### src/rtl/shift_add_mult.sv
// Sequential unsigned shift-and-add multiplier: one partial-product step per clock,
// N iterations per operation, with a one-cycle done pulse and a held product register.
module shift_add_mult #(
  parameter int unsigned N = 8
) (
  input  logic           clk,
  input  logic           rst,
  input  logic           start,
  input  logic [N-1:0]   A,
  input  logic [N-1:0]   B,
  output logic [2*N-1:0] P,
  output logic           busy,
  output logic           done
);

  localparam int unsigned PW = 2 * N;
  localparam int unsigned CW = $clog2(N + 1);

  typedef enum logic [1:0] {
    ST_IDLE = 2'd0,
    ST_RUN  = 2'd1,
    ST_DONE = 2'd2
  } state_e;

  state_e          state_q, state_d;
  logic [N-1:0]    mcand_q, mcand_d;
  logic [PW-1:0]   acc_q, acc_d;
  logic [CW-1:0]   cnt_q, cnt_d;
  logic [PW-1:0]   p_q, p_d;
  logic            busy_q, busy_d;
  logic            done_q, done_d;

  // Upper-half add with carry-out kept as the (N+1)th bit so the shift loses nothing.
  logic [N:0]      addend_c;
  logic [N:0]      sum_c;
  logic [PW-1:0]   acc_step_c;

  always_comb begin
    addend_c   = acc_q[0] ? {1'b0, mcand_q} : '0;
    sum_c      = {1'b0, acc_q[PW-1:N]} + addend_c;
    acc_step_c = {sum_c, acc_q[N-1:1]};
  end

  // Next-state, datapath and registered-output decode.
  always_comb begin
    state_d = state_q;
    mcand_d = mcand_q;
    acc_d   = acc_q;
    cnt_d   = cnt_q;
    p_d     = p_q;

    unique case (state_q)
      ST_IDLE: begin
        if (start) begin
          state_d = ST_RUN;
          mcand_d = A;
          acc_d   = {{N{1'b0}}, B};
          cnt_d   = CW'(N);
        end
      end

      ST_RUN: begin
        acc_d = acc_step_c;
        if (cnt_q != '0) begin
          cnt_d = cnt_q - CW'(1);
        end
        if (cnt_q == CW'(1)) begin
          state_d = ST_DONE;
          p_d     = acc_step_c;
        end
      end

      ST_DONE: begin
        if (start) begin
          state_d = ST_RUN;
          mcand_d = A;
          acc_d   = {{N{1'b0}}, B};
          cnt_d   = CW'(N);
        end else begin
          state_d = ST_IDLE;
        end
      end

      default: begin
        state_d = ST_IDLE;
      end
    endcase

    busy_d = (state_d == ST_RUN);
    done_d = (state_d == ST_DONE);
  end

  // State and datapath registers; reset wins over everything.
  always_ff @(posedge clk) begin
    if (rst) begin
      state_q <= ST_IDLE;
      mcand_q <= '0;
      acc_q   <= '0;
      cnt_q   <= '0;
      p_q     <= '0;
      busy_q  <= 1'b0;
      done_q  <= 1'b0;
    end else begin
      state_q <= state_d;
      mcand_q <= mcand_d;
      acc_q   <= acc_d;
      cnt_q   <= cnt_d;
      p_q     <= p_d;
      busy_q  <= busy_d;
      done_q  <= done_d;
    end
  end

  assign P    = p_q;
  assign busy = busy_q;
  assign done = done_q;

endmodule

### config.mk
export PLATFORM = ihp-sg13g2
export DESIGN_NAME = shift_add_mult
export DESIGN_NICKNAME = d
export VERILOG_FILES = /design/src/rtl/shift_add_mult.sv
export SDC_FILE = /design/constraint.sdc
export NUM_CORES = 1
export LEC_CHECK = 0
export BUFFER_PORTS_ARGS = -buffer_cell sg13g2_buf_2
export CORE_MARGIN = 35
export CORE_UTILIZATION = 52
export CTS_BUF_LIST = sg13g2_buf_8 sg13g2_buf_16
export DETAILED_ROUTE_END_ITERATION = 12
export PLACE_DENSITY = 0.84
export SLEW_MARGIN = 5
export SYNTH_ARGS = -nofsm -noshare
export SYNTH_HDL_FRONTEND = slang
export SYNTH_SLANG_ARGS = --single-unit
### constraint.sdc
create_clock -name clk -period 1.3 [get_ports clk]
set_input_delay 0.13 -clock clk [delete_from_list [all_inputs] [get_ports clk]]
set_output_delay 0.13 -clock clk [all_outputs]
set_load 0.01 [all_outputs]
Yosys cells after proc, flatten, opt, wreduce, memory -nomap -nowiden
Index checks and enable logic that the tools add are counted.

Register bits after elaboration: 48. Input bits: 19. Output and inout bits: 18. Word-level logic and storage cells: 34.

$add $sub $neg: 2. Equal/unequal tests: 7. Mux-type cells: 10. Reductions and logical operators: 8.

Operators by type and width (number): $pmux 16 s2 (1); $mux 16 (1); $add 8x8->9 (1); $mux 4 (2); $mux 8 (1); $pmux 4 s2 (1); $pmux 2 s3 (1); $reduce_and 2->1 (3); $eq 2x1->1 const B (2); $eq 2x2->1 const B (2); $eq 4x1->1 const B (1); $mux 2 (2); $reduce_bool 4->1 (1); $sub 4x1->4 const B (1); $reduce_and 3->1 (1); $logic_not 2->1 (1); $ne 2x1->1 const B (1); $ne 2x2->1 const B (1); $reduce_bool 2->1 (1); $reduce_or 2->1 (1); $mux 1 (1).

Longest topological paths before layout
Gate-level depths: netlist (run 1).

Depth after elaboration: 4. Depth in mapped cells: 8. Depth with buffers taken out: 7.

Least setup slack after synthesis (run 1)
Ideal clock, no wire load.

Kind: register to register. Start point: register acc_q[8]. End point: register acc_q[13]. Library setup time: 0.121 ns. Data arrival time: 1.222 ns. Data required time: 1.179 ns. Path slack: -0.043 ns. Cell stages (with the launch flop): 8. Path buffers: 0. Clock period less this slack: 1.343 ns. Cells stage by stage: dfrbpq_1 > a22oi_1 > o21ai_1 > a22oi_1 > o21ai_1 > nand3_1 > and3_1 > or3_1.

Word-level cells in the longest chain between the ends: 2.

RTL lines: start: declaration (RTL line 27) `logic [PW-1:0] acc_q, acc_d;`; start signal: assignment (RTL line 98) `acc_q <= '0;`; start signal: assignment (RTL line 106) `acc_q <= acc_d;`; $add 8x8->9 (RTL line 40) `sum_c = {1'b0, acc_q[PW-1:N]} + addend_c;`; $pmux 16 s2 (RTL line 52) `unique case (state_q)`.

No other way between the ends. A chain may end at the register's enable or synchronous reset.

Final worst setup path (run 1)
Start point: register mcand_q[1]. End point: register acc_q[13].

Word-level cells in the longest chain between the ends: 3.

RTL lines: start: declaration (RTL line 26) `logic [N-1:0] mcand_q, mcand_d;`; start signal: assignment (RTL line 105) `mcand_q <= mcand_d;`; $mux 8 (RTL line 39) `addend_c = acc_q[0] ? {1'b0, mcand_q} : '0;`; $add 8x8->9 (RTL line 40); $pmux 16 s2 (RTL line 52).

No other way between the ends.

==> results of run 1 <==
[worst paths after layout]
check	startpoint	to	slack, ns	depth (start not counted)
setup / recovery	mcand_q[1]$_SDFFE_PP0P_	acc_q[13]$_SDFFE_PP0P_	-0.06	8
hold / removal	A[6]	mcand_q[6]$_SDFFE_PP0P_	0.13	3
setup reg to reg	mcand_q[1]$_SDFFE_PP0P_	acc_q[13]$_SDFFE_PP0P_	-0.06	8
hold reg to reg	P[0]$_SDFFE_PP0P_	P[0]$_SDFFE_PP0P_	0.30	2
[cell families after synthesis]
group / after synthesis / synth area share, %
compound gates: 72 / 14.8
other cells: 1 / 0.156
mux: 3 / 1.17
simple gates: 157 / 28.2
xor+xnor: 11 / 3.43
flops: 46 / 48.3
buf+inv: 27 / 3.93
[layer usage]
layer | part of all wire [%] | track usage, %
Metal2 | 49 | 13.2
Metal3 | 43 | 7.36
Metal4 | 8.2 | 0.0834
Metal5 | 0.20 | 0
[synth_stat cells (all sizes together)]
cell type / count
or3: 4
nand2: 63
xor2: 2
dfrbpq: 46
nand3b: 3
nor4: 3
a22oi: 4
nand2b: 4
tiehi: 1
o21ai: 16
inv: 8
buf: 19
or2: 4
nor2b: 9
or4: 3
nor3: 11
a21o: 2
nand4: 2
and2: 4
a221oi: 4
nand3: 10
xnor2: 9
nor2: 35
mux2: 3
and3: 2
a21oi: 46
[worst max-delay path, cell delays in order (launching register included)]
cell	delay [ns]
dfrbpq_2	0.19
a22oi_1	0.10
o21ai_1	0.09
buf_2	0.10
a221oi_1	0.21
mux2_1	0.16
nand3_1	0.15
and3_1	0.13
or3_1	0.12
[cells in the final DEF (no fill, tap or decap)]
master	netlist	routed
or3_2	1	1
nand2_2	0	1
nor2b_1	9	9
nor3_2	1	2
o21ai_1	16	16
or3_1	3	3
buf_2	1	42
a21oi_2	0	1
nor2_1	35	34
tiehi	1	46
nand2_1	63	62
nor2_2	0	1
dfrbpq_2	0	5
xnor2_1	9	9
nand2b_1	4	4
mux2_1	3	3
nor4_2	0	1
inv_1	8	14
xor2_1	2	2
and2_1	4	4
a21oi_1	46	45
or4_1	3	3
nand3b_1	3	3
and3_1	2	2
nand4_1	2	2
a22oi_1	4	4
nor4_1	3	2
a221oi_1	4	4
buf_1	18	47
nand3_1	10	10
dfrbpq_1	46	41
buf_8	0	9
nor3_1	10	9
a21o_1	2	2
or2_1	4	4
buf_4	0	1
[stage by stage]
step | worst slack [ns] | util (%) | cells | hold WS, ns
2_1_floorplan | 0.00563 | - | 362 | 0.236
3_3_place_gp | 0.00894 | 64.5 | 426 | 0.288
3_5_place_dp | -0.0579 | 64.5 | 426 | 0.295
4_1_cts | -0.0428 | 68.5 | 450 | 0.116
5_1_grt | -0.120 | 68.4 | 448 | 0.109
6_report | -0.0619 | 68.4 | 448 | 0.127
[where the power goes]
| group | internal [mW] | total, mW | switching (mW) |
|---|---|---|---|
| Sequential | 1.97 | 2.00 | 0.0254 |
| Combinational | 0.0805 | 0.226 | 0.145 |
| Clock | 0.523 | 0.900 | 0.377 |
[timing repair]
action | 4_1_cts | 5_1_grt
gates resized for setup | 4 | 5
setup endpoints to repair | 5 | 23
setup buffers | 9 | 2
pin swaps | 7 | 8
cloned | 0 | 0
[area by class of cell]
cell class,instances,area [sq um]
Tie cell,46,334
Fill cell,433,2710
Timing Repair Buffer,90,737
Clock buffer,9,212
Sequential cell,46,2260
Inverter,8,43.5
Multi-Input combinational cell,243,2250
Clock inverter,6,32.7
[flip-flops by register name (all words and copies together), names as in the netlist]
register	cells
acc_q	16
state_q	2
P	16
cnt_q	4
mcand_q	8
==> reports/metrics.yaml, run 1 <==
cp.arrival_ns: 1.42
drt_iter0_drc: 183
ys_ff_latch: 46
clock.fmax_ghz: 0.734
grt_pass1_wl_microns: 15100
coreArea_sq_um: 8580
cellLeakagePower_nw: 196
htreeDepth: 3
cp.required_ns: 1.36
cts_root_buffer: "buf_8"
avgSynthCellArea_sq_um: 14.7
diodes: 0
grt_max_degree: 9
vdd_ir_drop_max_mv: 5.29
critPathLaunchType: "flip-flop"
fin_area_sq_um: 5870
ant_nets: 0
vias: 2579
slew_headroom_pct: 90.3
start_util_pct: 54.3
synth_top_area_share_pct: 48.3
violations: "setup timing"
numCtsBuffers: 9
synthesis.yosys.warnings: 1
ys_seq_area_share_pct: 48.3
rows: 24
dpl.hpwl_microns: 7820
worst-path-max-fanout: 4
grt_pass1_vias: 2430
drv_fanout: 0
p_total_mw: 3.13
rsz0062_at_grt: "true"
io_buffer_count: 36
fin_nets: 463
area_growth_pct: 25.9
die_width_microns: 165
taps: 0
vias_per_cell: 5.76
wl_metal4_microns: 808
metal3WireLength_microns: 4220
finalCritPeriodShare_pct: 105
skew_ns: 0.00396
cts_tree: "done"
fin_ws_ns: -0.0619
post_dp_cell_area_sq_um: 5530
crit_type: "reg -> reg"
syn_inst: 317
ctsHoldBuffers: 0
drcViolationCount: 0
ys_types: 29
tightest_slew_ns: 0.242
finalSetupViolCount: 7
path_clk_slew_ns: 0.03
min_path_type: "in -> reg"
finalMaxSlewViolations: 0
io_pins: 37
antenna_found_initial: 0
clk_path_buf_depth: 2
synth_area_sq_um: 4660
critPathCaptureType: "flip-flop"
tns_ns: -0.286
report.final.hold_viol_count: 0
drt-pass1-iter-count: 4
outcome: "complete, but fails checks"
drt_wl_total_microns: 9880
synthTopCellsByArea: "dfrbpq_1 48%, nand2_1 9.8%, a21oi_1 9.0%"
place_congestion: 0.500
wire_per_inst_microns: 22.1
power_density_nw_per_um2: 532
max-cap-violations: 0
drive_above_1_share_pct: 14.3
die_area_sq_um: 27100
wl_metal2_microns: 4840
die_h_microns: 165
overflow: 0
fin_crit_ns: 1.36
grt_util_all_layers_pct: 5.00
cts.sinks: 46
yosys.area.top_type: "dfrbpq_1"
clock_latency_ns: 0.18
(Power assumes the default switching activity.)
==> inputs of run 2 (changes only) <==
- ABC_CLOCK_PERIOD_IN_PS: default -> 1300
- CTS_BUF_LIST: sg13g2_buf_8 sg13g2_buf_16 -> sg13g2_buf_16
==> reports/metrics.yaml, run 2 (synthesis gave the netlist of run 1 again) <==
clock.fmax_ghz: 0.728  # was 0.734 GHz
regToRegStartpoint: "mcand_q[1]$_SDFFE_PP0P_"  # unchanged
grt_pass1_vias: 2448  # was 2,430
io_buffer_count: 36  # unchanged
rows: 24  # unchanged
drt_wl_total_microns: 10400  # was 9880 microns
drt-pass1-iter-count: 4  # unchanged
startpoint: "mcand_q[1]$_SDFFE_PP0P_"  # unchanged
skew_ns: 0.00251  # was 0.00396 ns
finalSetupViolCount: 8  # was 7
ctsHoldBuffers: 0  # unchanged
slew_headroom_pct: 90.8  # was 90.3%
cp.arrival_ns: 1.42  # about the same
fin_nets: 468  # was 463
grt_pass1_wl_microns: 15400  # was 15,100 microns
post_dp_cell_area_sq_um: 5530  # unchanged
crit_path_cell_trace: "buf_8 -> nor2_2 -> o21ai_1 -> buf_2 -> a221oi_1 -> mux2_1 -> nand3_1 -> and3_1 -> or3_1"  # was a22oi_1 -> o21ai_1 -> buf_2 -> a221oi_1 -> mux2_1 -> nand3_1 -> and3_1 -> or3_1
overflow: 0  # unchanged
fin_util_pct: 71.5  # was 68.4%
report.final.hold_viol_count: 0  # unchanged
rr_worst_depth: 9  # was 8
r2r_end: "acc_q[13]$_SDFFE_PP0P_"  # unchanged
fin_area_sq_um: 6130  # was 5870 sq um
whs_path_depth: 3  # unchanged
tightest_slew_ns: 0.230  # was 0.242 ns
clock_latency_ns: 0.16  # was 0.18 ns
grt_max_degree: 9  # unchanged
critPathCaptureType: "flip-flop"  # unchanged
worstHoldEndpoint: "mcand_q[6]$_SDFFE_PP0P_"  # unchanged
taps: 0  # unchanged
die_width_microns: 165  # unchanged
power_density_nw_per_um2: 603  # was 532 nW/um^2
ant_nets: 0  # unchanged
start_util_pct: 54.3  # unchanged
outcome: "complete, but fails checks"  # unchanged
max-cap-violations: 0  # unchanged
diodes: 0  # unchanged
grt_util_all_layers_pct: 5.05  # was 5.00%
coreArea_sq_um: 8580  # unchanged
vias: 2600  # was 2,579
finalCritPeriodShare_pct: 106  # was 105%
critPathLaunchType: "flip-flop"  # unchanged
numCtsBuffers: 9  # unchanged
drcViolationCount: 0  # unchanged
final_cell_mix: "62 x nand2_1, 50 x buf_1, 46 x tiehi"  # was 62 x nand2_1, 47 x buf_1, 46 x tiehi
io_pins: 37  # unchanged
slowest_stage: "a221oi_1"  # unchanged
wire_per_inst_microns: 23.0  # was 22.1 microns
fin_ws_ns: -0.0739  # was -0.0619 ns
finalMaxSlewViolations: 0  # unchanged
critPathMaxStageDelay_ns: 0.20  # was 0.21 ns
vias_per_cell: 5.74  # was 5.76
violations: "setup timing"  # unchanged
holdWs_ns: 0.142  # was 0.127 ns
cts_tree: "done"  # unchanged
crit_type: "reg -> reg"  # unchanged
path_clk_slew_ns: 0.02  # was 0.03 ns
drive_above_1_share_pct: 15.0  # was 14.3%
area_growth_pct: 31.6  # was 25.9%
clk_path_buf_depth: 2  # unchanged
min_path_type: "in -> reg"  # unchanged
min_from: "A[6]"  # unchanged
dpl.hpwl_microns: 7820  # unchanged
vdd_ir_drop_max_mv: 9.86  # was 5.29 mV
drt_iter0_drc: 214  # was 183
cts.sinks: 46  # unchanged
tns_ns: -0.373  # was -0.286 ns
cp.required_ns: 1.34  # was 1.36 ns
cellLeakagePower_nw: 191  # was 196 nW
antenna_found_initial: 0  # unchanged
fin_crit_ns: 1.37  # was 1.36 ns
worst-path-max-fanout: 4  # unchanged
die_area_sq_um: 27100  # unchanged
reg2reg_slack_ns: -0.07  # was -0.06 ns
layout_commonest_cell: "nand2_1"  # unchanged
cts_root_buffer: "buf_16"  # was buf_8
n_fill_cell: 400  # was 433
htreeDepth: 3  # unchanged
rsz0062_at_grt: "true"  # unchanged
dpl_worst_slack_ns: -0.0579  # unchanged
drv_fanout: 0  # unchanged
die_h_microns: 165  # unchanged
place_congestion: 0.500  # unchanged
run 2: changes by cell type in the layout (fill, tap and decap cells not counted):
cell / delta
buf_8: -8
a21oi_1: -1
nor3_2: +1
buf_1: +3
buf_2: +1
a21oi_2: +1
buf_16: +9
nor3_1: -1
run 2: routing by layer:
metal	up-vias	GRT usage, %	part of all wire, %	wire length, microns
Metal2	1143	13.3	51	5310
Metal3	125	7.43	41	4300
Metal1	1329	-	-	-
Metal5	-	0	0.19	20
Metal4	3	0.133	7.5	777
run 2: where the power goes:
part | internal [mW] | switching [mW]
clock network | 1.02 | 0.444
registers | 1.98 | 0.0261
logic | 0.0848 | 0.149
total | 3.08 | 0.619
run 2: worst max-delay path by stage:
stage / slack [ns] / endpoint
final: -0.07 / acc_q[13]$_SDFFE_PP0P_
after global routing: -0.13 / acc_q[13]$_SDFFE_PP0P_
after CTS: -0.03 / acc_q[13]$_SDFFE_PP0P_
after detailed placement: -0.06 / acc_q[13]$_SDFFE_PP0P_
after global placement: 0.009 / acc_q[13]$_SDFFE_PP0P_
after floorplan: 0.006 / acc_q[13]$_SDFFE_PP0P_
run 2: area by class of cell:
class | count | area (sq um) | area share [%]
clock buffer | 9 | 408 | 6.66
clock inverter | 6 | 32.7 | 0.533
inverter | 8 | 43.5 | 0.710
multi-input combinational | 243 | 2260 | 36.9
sequential | 46 | 2260 | 36.9
tie | 46 | 334 | 5.44
timing repair buffer | 95 | 791 | 12.9
run 2: worst max-delay path, delay by kind of cell, from the launching register on:
family / cells / cell delay, ns
AND/OR/NAND/NOR: 4 / 0.48
flip-flops: 1 / 0.19
buffers and inverters: 2 / 0.16
AO/OA/AOI/OAI: 2 / 0.27
multiplexers: 1 / 0.15
run 2: through the flow:
| step | cells | power [mW] |
|---|---|---|
| after floorplan | 362 | 2.15 |
| after global placement | 426 | 2.23 |
| after detailed placement | 426 | 2.23 |
| after CTS | 451 | 3.71 |
| after global routing | 453 | 3.80 |
| final | 453 | 3.70 |
run 2: timing repair:
| item | in CTS | in global routing |
|---|---|---|
| gates resized for setup | 3 | 10 |
| endpoints found under the setup margin | 5 | 20 |
| pin swaps | 5 | 8 |
| setup buffers | 10 | 5 |
==> inputs of run 3 (changes only) <==
- CORE_ASPECT_RATIO: default -> 1.1
==> reports/metrics.yaml, run 3 (synthesis gave the netlist of run 1 again) <==
reg2reg_slack_ns: -0.1  # was -0.07 ns
antenna_found_initial: 0  # unchanged
clock.fmax_ghz: 0.715  # was 0.728 GHz
grt_pass1_wl_microns: 15700  # was 15,400 microns
vias_per_cell: 5.72  # was 5.74
wire_per_inst_microns: 22.3  # was 23.0 microns
cp.required_ns: 1.34  # about the same
switchingPower_mw: 0.629  # was 0.619 mW
p_total_mw: 3.72  # was 3.70 mW
tightest_slew_ns: 0.270  # was 0.230 ns
ant_nets: 0  # unchanged
metal3WireLength_microns: 3880  # was 4300 microns
drt-pass1-iter-count: 4  # unchanged
vdd_ir_drop_max_mv: 21.0  # was 9.86 mV
critPathLaunchType: "flip-flop"  # unchanged
report.final.hold_viol_count: 0  # unchanged
diodes: 0  # unchanged
slowest_stage: "a221oi_1"  # unchanged
clk_path_buf_depth: 2  # unchanged
numCtsBuffers: 9  # unchanged
layout_commonest_cell: "nand2_1"  # unchanged
area_growth_pct: 31.8  # was 31.6%
crit_type: "reg -> reg"  # unchanged
cts.sinks: 46  # unchanged
max-cap-violations: 0  # unchanged
place_congestion: 0.494  # was 0.500
worst-path-max-fanout: 4  # unchanged
cts_tree: "done"  # unchanged
grt_max_degree: 9  # unchanged
min_path_type: "in -> reg"  # unchanged
finalMaxSlewViolations: 0  # unchanged
outcome: "complete, but fails checks"  # unchanged
start_util_pct: 55.0  # was 54.3%
overflow: 0  # unchanged
drv_fanout: 0  # unchanged
clock_latency_ns: 0.16  # about the same
ctsHoldBuffers: 0  # unchanged
cellLeakagePower_nw: 186  # was 191 nW
taps: 0  # unchanged
die_width_microns: 160  # was 165 microns
htreeDepth: 3  # unchanged
n_fill_cell: 380  # was 400
skew_ns: 0.00438  # was 0.00251 ns
violations: "setup timing"  # unchanged
tns_ns: -0.612  # was -0.373 ns
die_h_microns: 169  # was 165 microns
drive_above_1_share_pct: 14.7  # was 15.0%
dpl.hpwl_microns: 7580  # was 7820 microns
critPathMaxStageDelay_ns: 0.27  # was 0.20 ns
swShare_pct: 16.9  # was 16.7%
rows: 25  # was 24
p_clk_share_pct: 39.8  # was 39.5%
dpl_worst_slack_ns: -0.0332  # was -0.0579 ns
holdWs_ns: 0.137  # was 0.142 ns
p_seq_share_pct: 53.9  # was 54.2%
finalCritPeriodShare_pct: 108  # was 106%
comb_power_share_pct: 6.3  # about the same
crit_path_cell_trace: "a22oi_1 -> o21ai_1 -> a221oi_1 -> buf_1 -> nor2_2 -> or3_1 -> buf_1 -> o21ai_1 -> a21oi_1"  # was buf_8 -> nor2_2 -> o21ai_1 -> buf_2 -> a221oi_1 -> mux2_1 -> nand3_1 -> and3_1 -> or3_1
worst-path-buf-inv: 2  # unchanged
drt_wl_total_microns: 10200  # was 10,400 microns
drt_iter0_drc: 121  # was 214
fin_nets: 470  # was 468
grt_pass1_vias: 2470  # was 2,448
slew_headroom_pct: 89.2  # was 90.8%
fin_util_pct: 72.4  # was 71.5%
maxUsedRoutingLayer: "Metal4"  # was Metal5
crit_family: "compound AO/OA/AOI/OAI gates"  # was simple AND/OR/NAND/NOR gates
io_pins: 37  # unchanged
fin_ws_ns: -0.0984  # was -0.0739 ns
post_dp_cell_area_sq_um: 5570  # was 5530 sq um
rsz0062_at_grt: "true"  # unchanged
cp.arrival_ns: 1.44  # was 1.42 ns
fin_area_sq_um: 6140  # was 6130 sq um
vias: 2608  # was 2,600
die_area_sq_um: 27100  # about the same
cts_root_buffer: "buf_16"  # unchanged
drcViolationCount: 0  # unchanged
wl_metal4_microns: 823  # was 777 microns
placed_cells: 430  # was 426
finalSetupViolCount: 10  # was 8
wl_metal2_microns: 5460  # was 5310 microns
final_cell_mix: "63 x nand2_1, 53 x buf_1, 46 x tiehi"  # was 62 x nand2_1, 50 x buf_1, 46 x tiehi
stdcell_count: 456  # was 453
fin_crit_ns: 1.40  # was 1.37 ns
power_density_nw_per_um2: 605  # was 603 nW/um^2
p_int_mw: 3.09  # was 3.08 mW
critPathCaptureType: "flip-flop"  # unchanged
io_buffer_count: 36  # unchanged
path_clk_slew_ns: 0.02  # about the same
coreArea_sq_um: 8480  # was 8580 sq um
grt_util_all_layers_pct: 5.05  # about the same
run 3: layer usage:
metal,global-route usage [%],vias to the layer above
Metal1,-,1340
Metal2,13.7,1128
Metal3,7.18,140
Metal4,0.0327,0
Metal5,0,-
run 3: power by group through the flow:
stage          sequential, mW  clock (mW)  combinational (mW)
5_1_grt                  2.01        1.55               0.263
4_1_cts                  2.00        1.50               0.227
3_5_place_dp             2.02           0               0.224
6_report                 2.00        1.48               0.234
3_3_place_gp             2.01           0               0.219
2_1_floorplan            2.01           0               0.136
run 3: timing repair:
item,4_1_cts,5_1_grt
endpoints found under the setup margin,7,11
resized for setup,2,8
pin swaps,5,20
setup buffers,3,10
run 3: final timing paths:
path / startpoint / endpoint / cells after the start
max: acc_q[9]$_SDFFE_PP0P_ / acc_q[15]$_SDFFE_PP0P_ / 9
min: A[4] / mcand_q[4]$_SDFFE_PP0P_ / 3
max reg2reg: acc_q[9]$_SDFFE_PP0P_ / acc_q[15]$_SDFFE_PP0P_ / 9
min reg2reg: P[0]$_SDFFE_PP0P_ / P[0]$_SDFFE_PP0P_ / 2
run 3: layout make-up:
type                            instances  area [sq um]  area share (%)
Sequential cell                        46          2260            36.8
Timing Repair Buffer                   97           798            13.0
Inverter                                8          43.5           0.709
Tie cell                               46           334            5.43
Clock buffer                            9           408            6.65
Multi-Input combinational cell        243          2260            36.8
Clock inverter                          7          38.1           0.620
run 3: worst reg2reg max path: stages (launching register included):
cell	delay, ns
dfrbpq_2	0.18
a22oi_1	0.11
o21ai_1	0.13
a221oi_1	0.27
buf_1	0.14
nor2_2	0.03
or3_1	0.20
buf_1	0.10
o21ai_1	0.04
a21oi_1	0.07
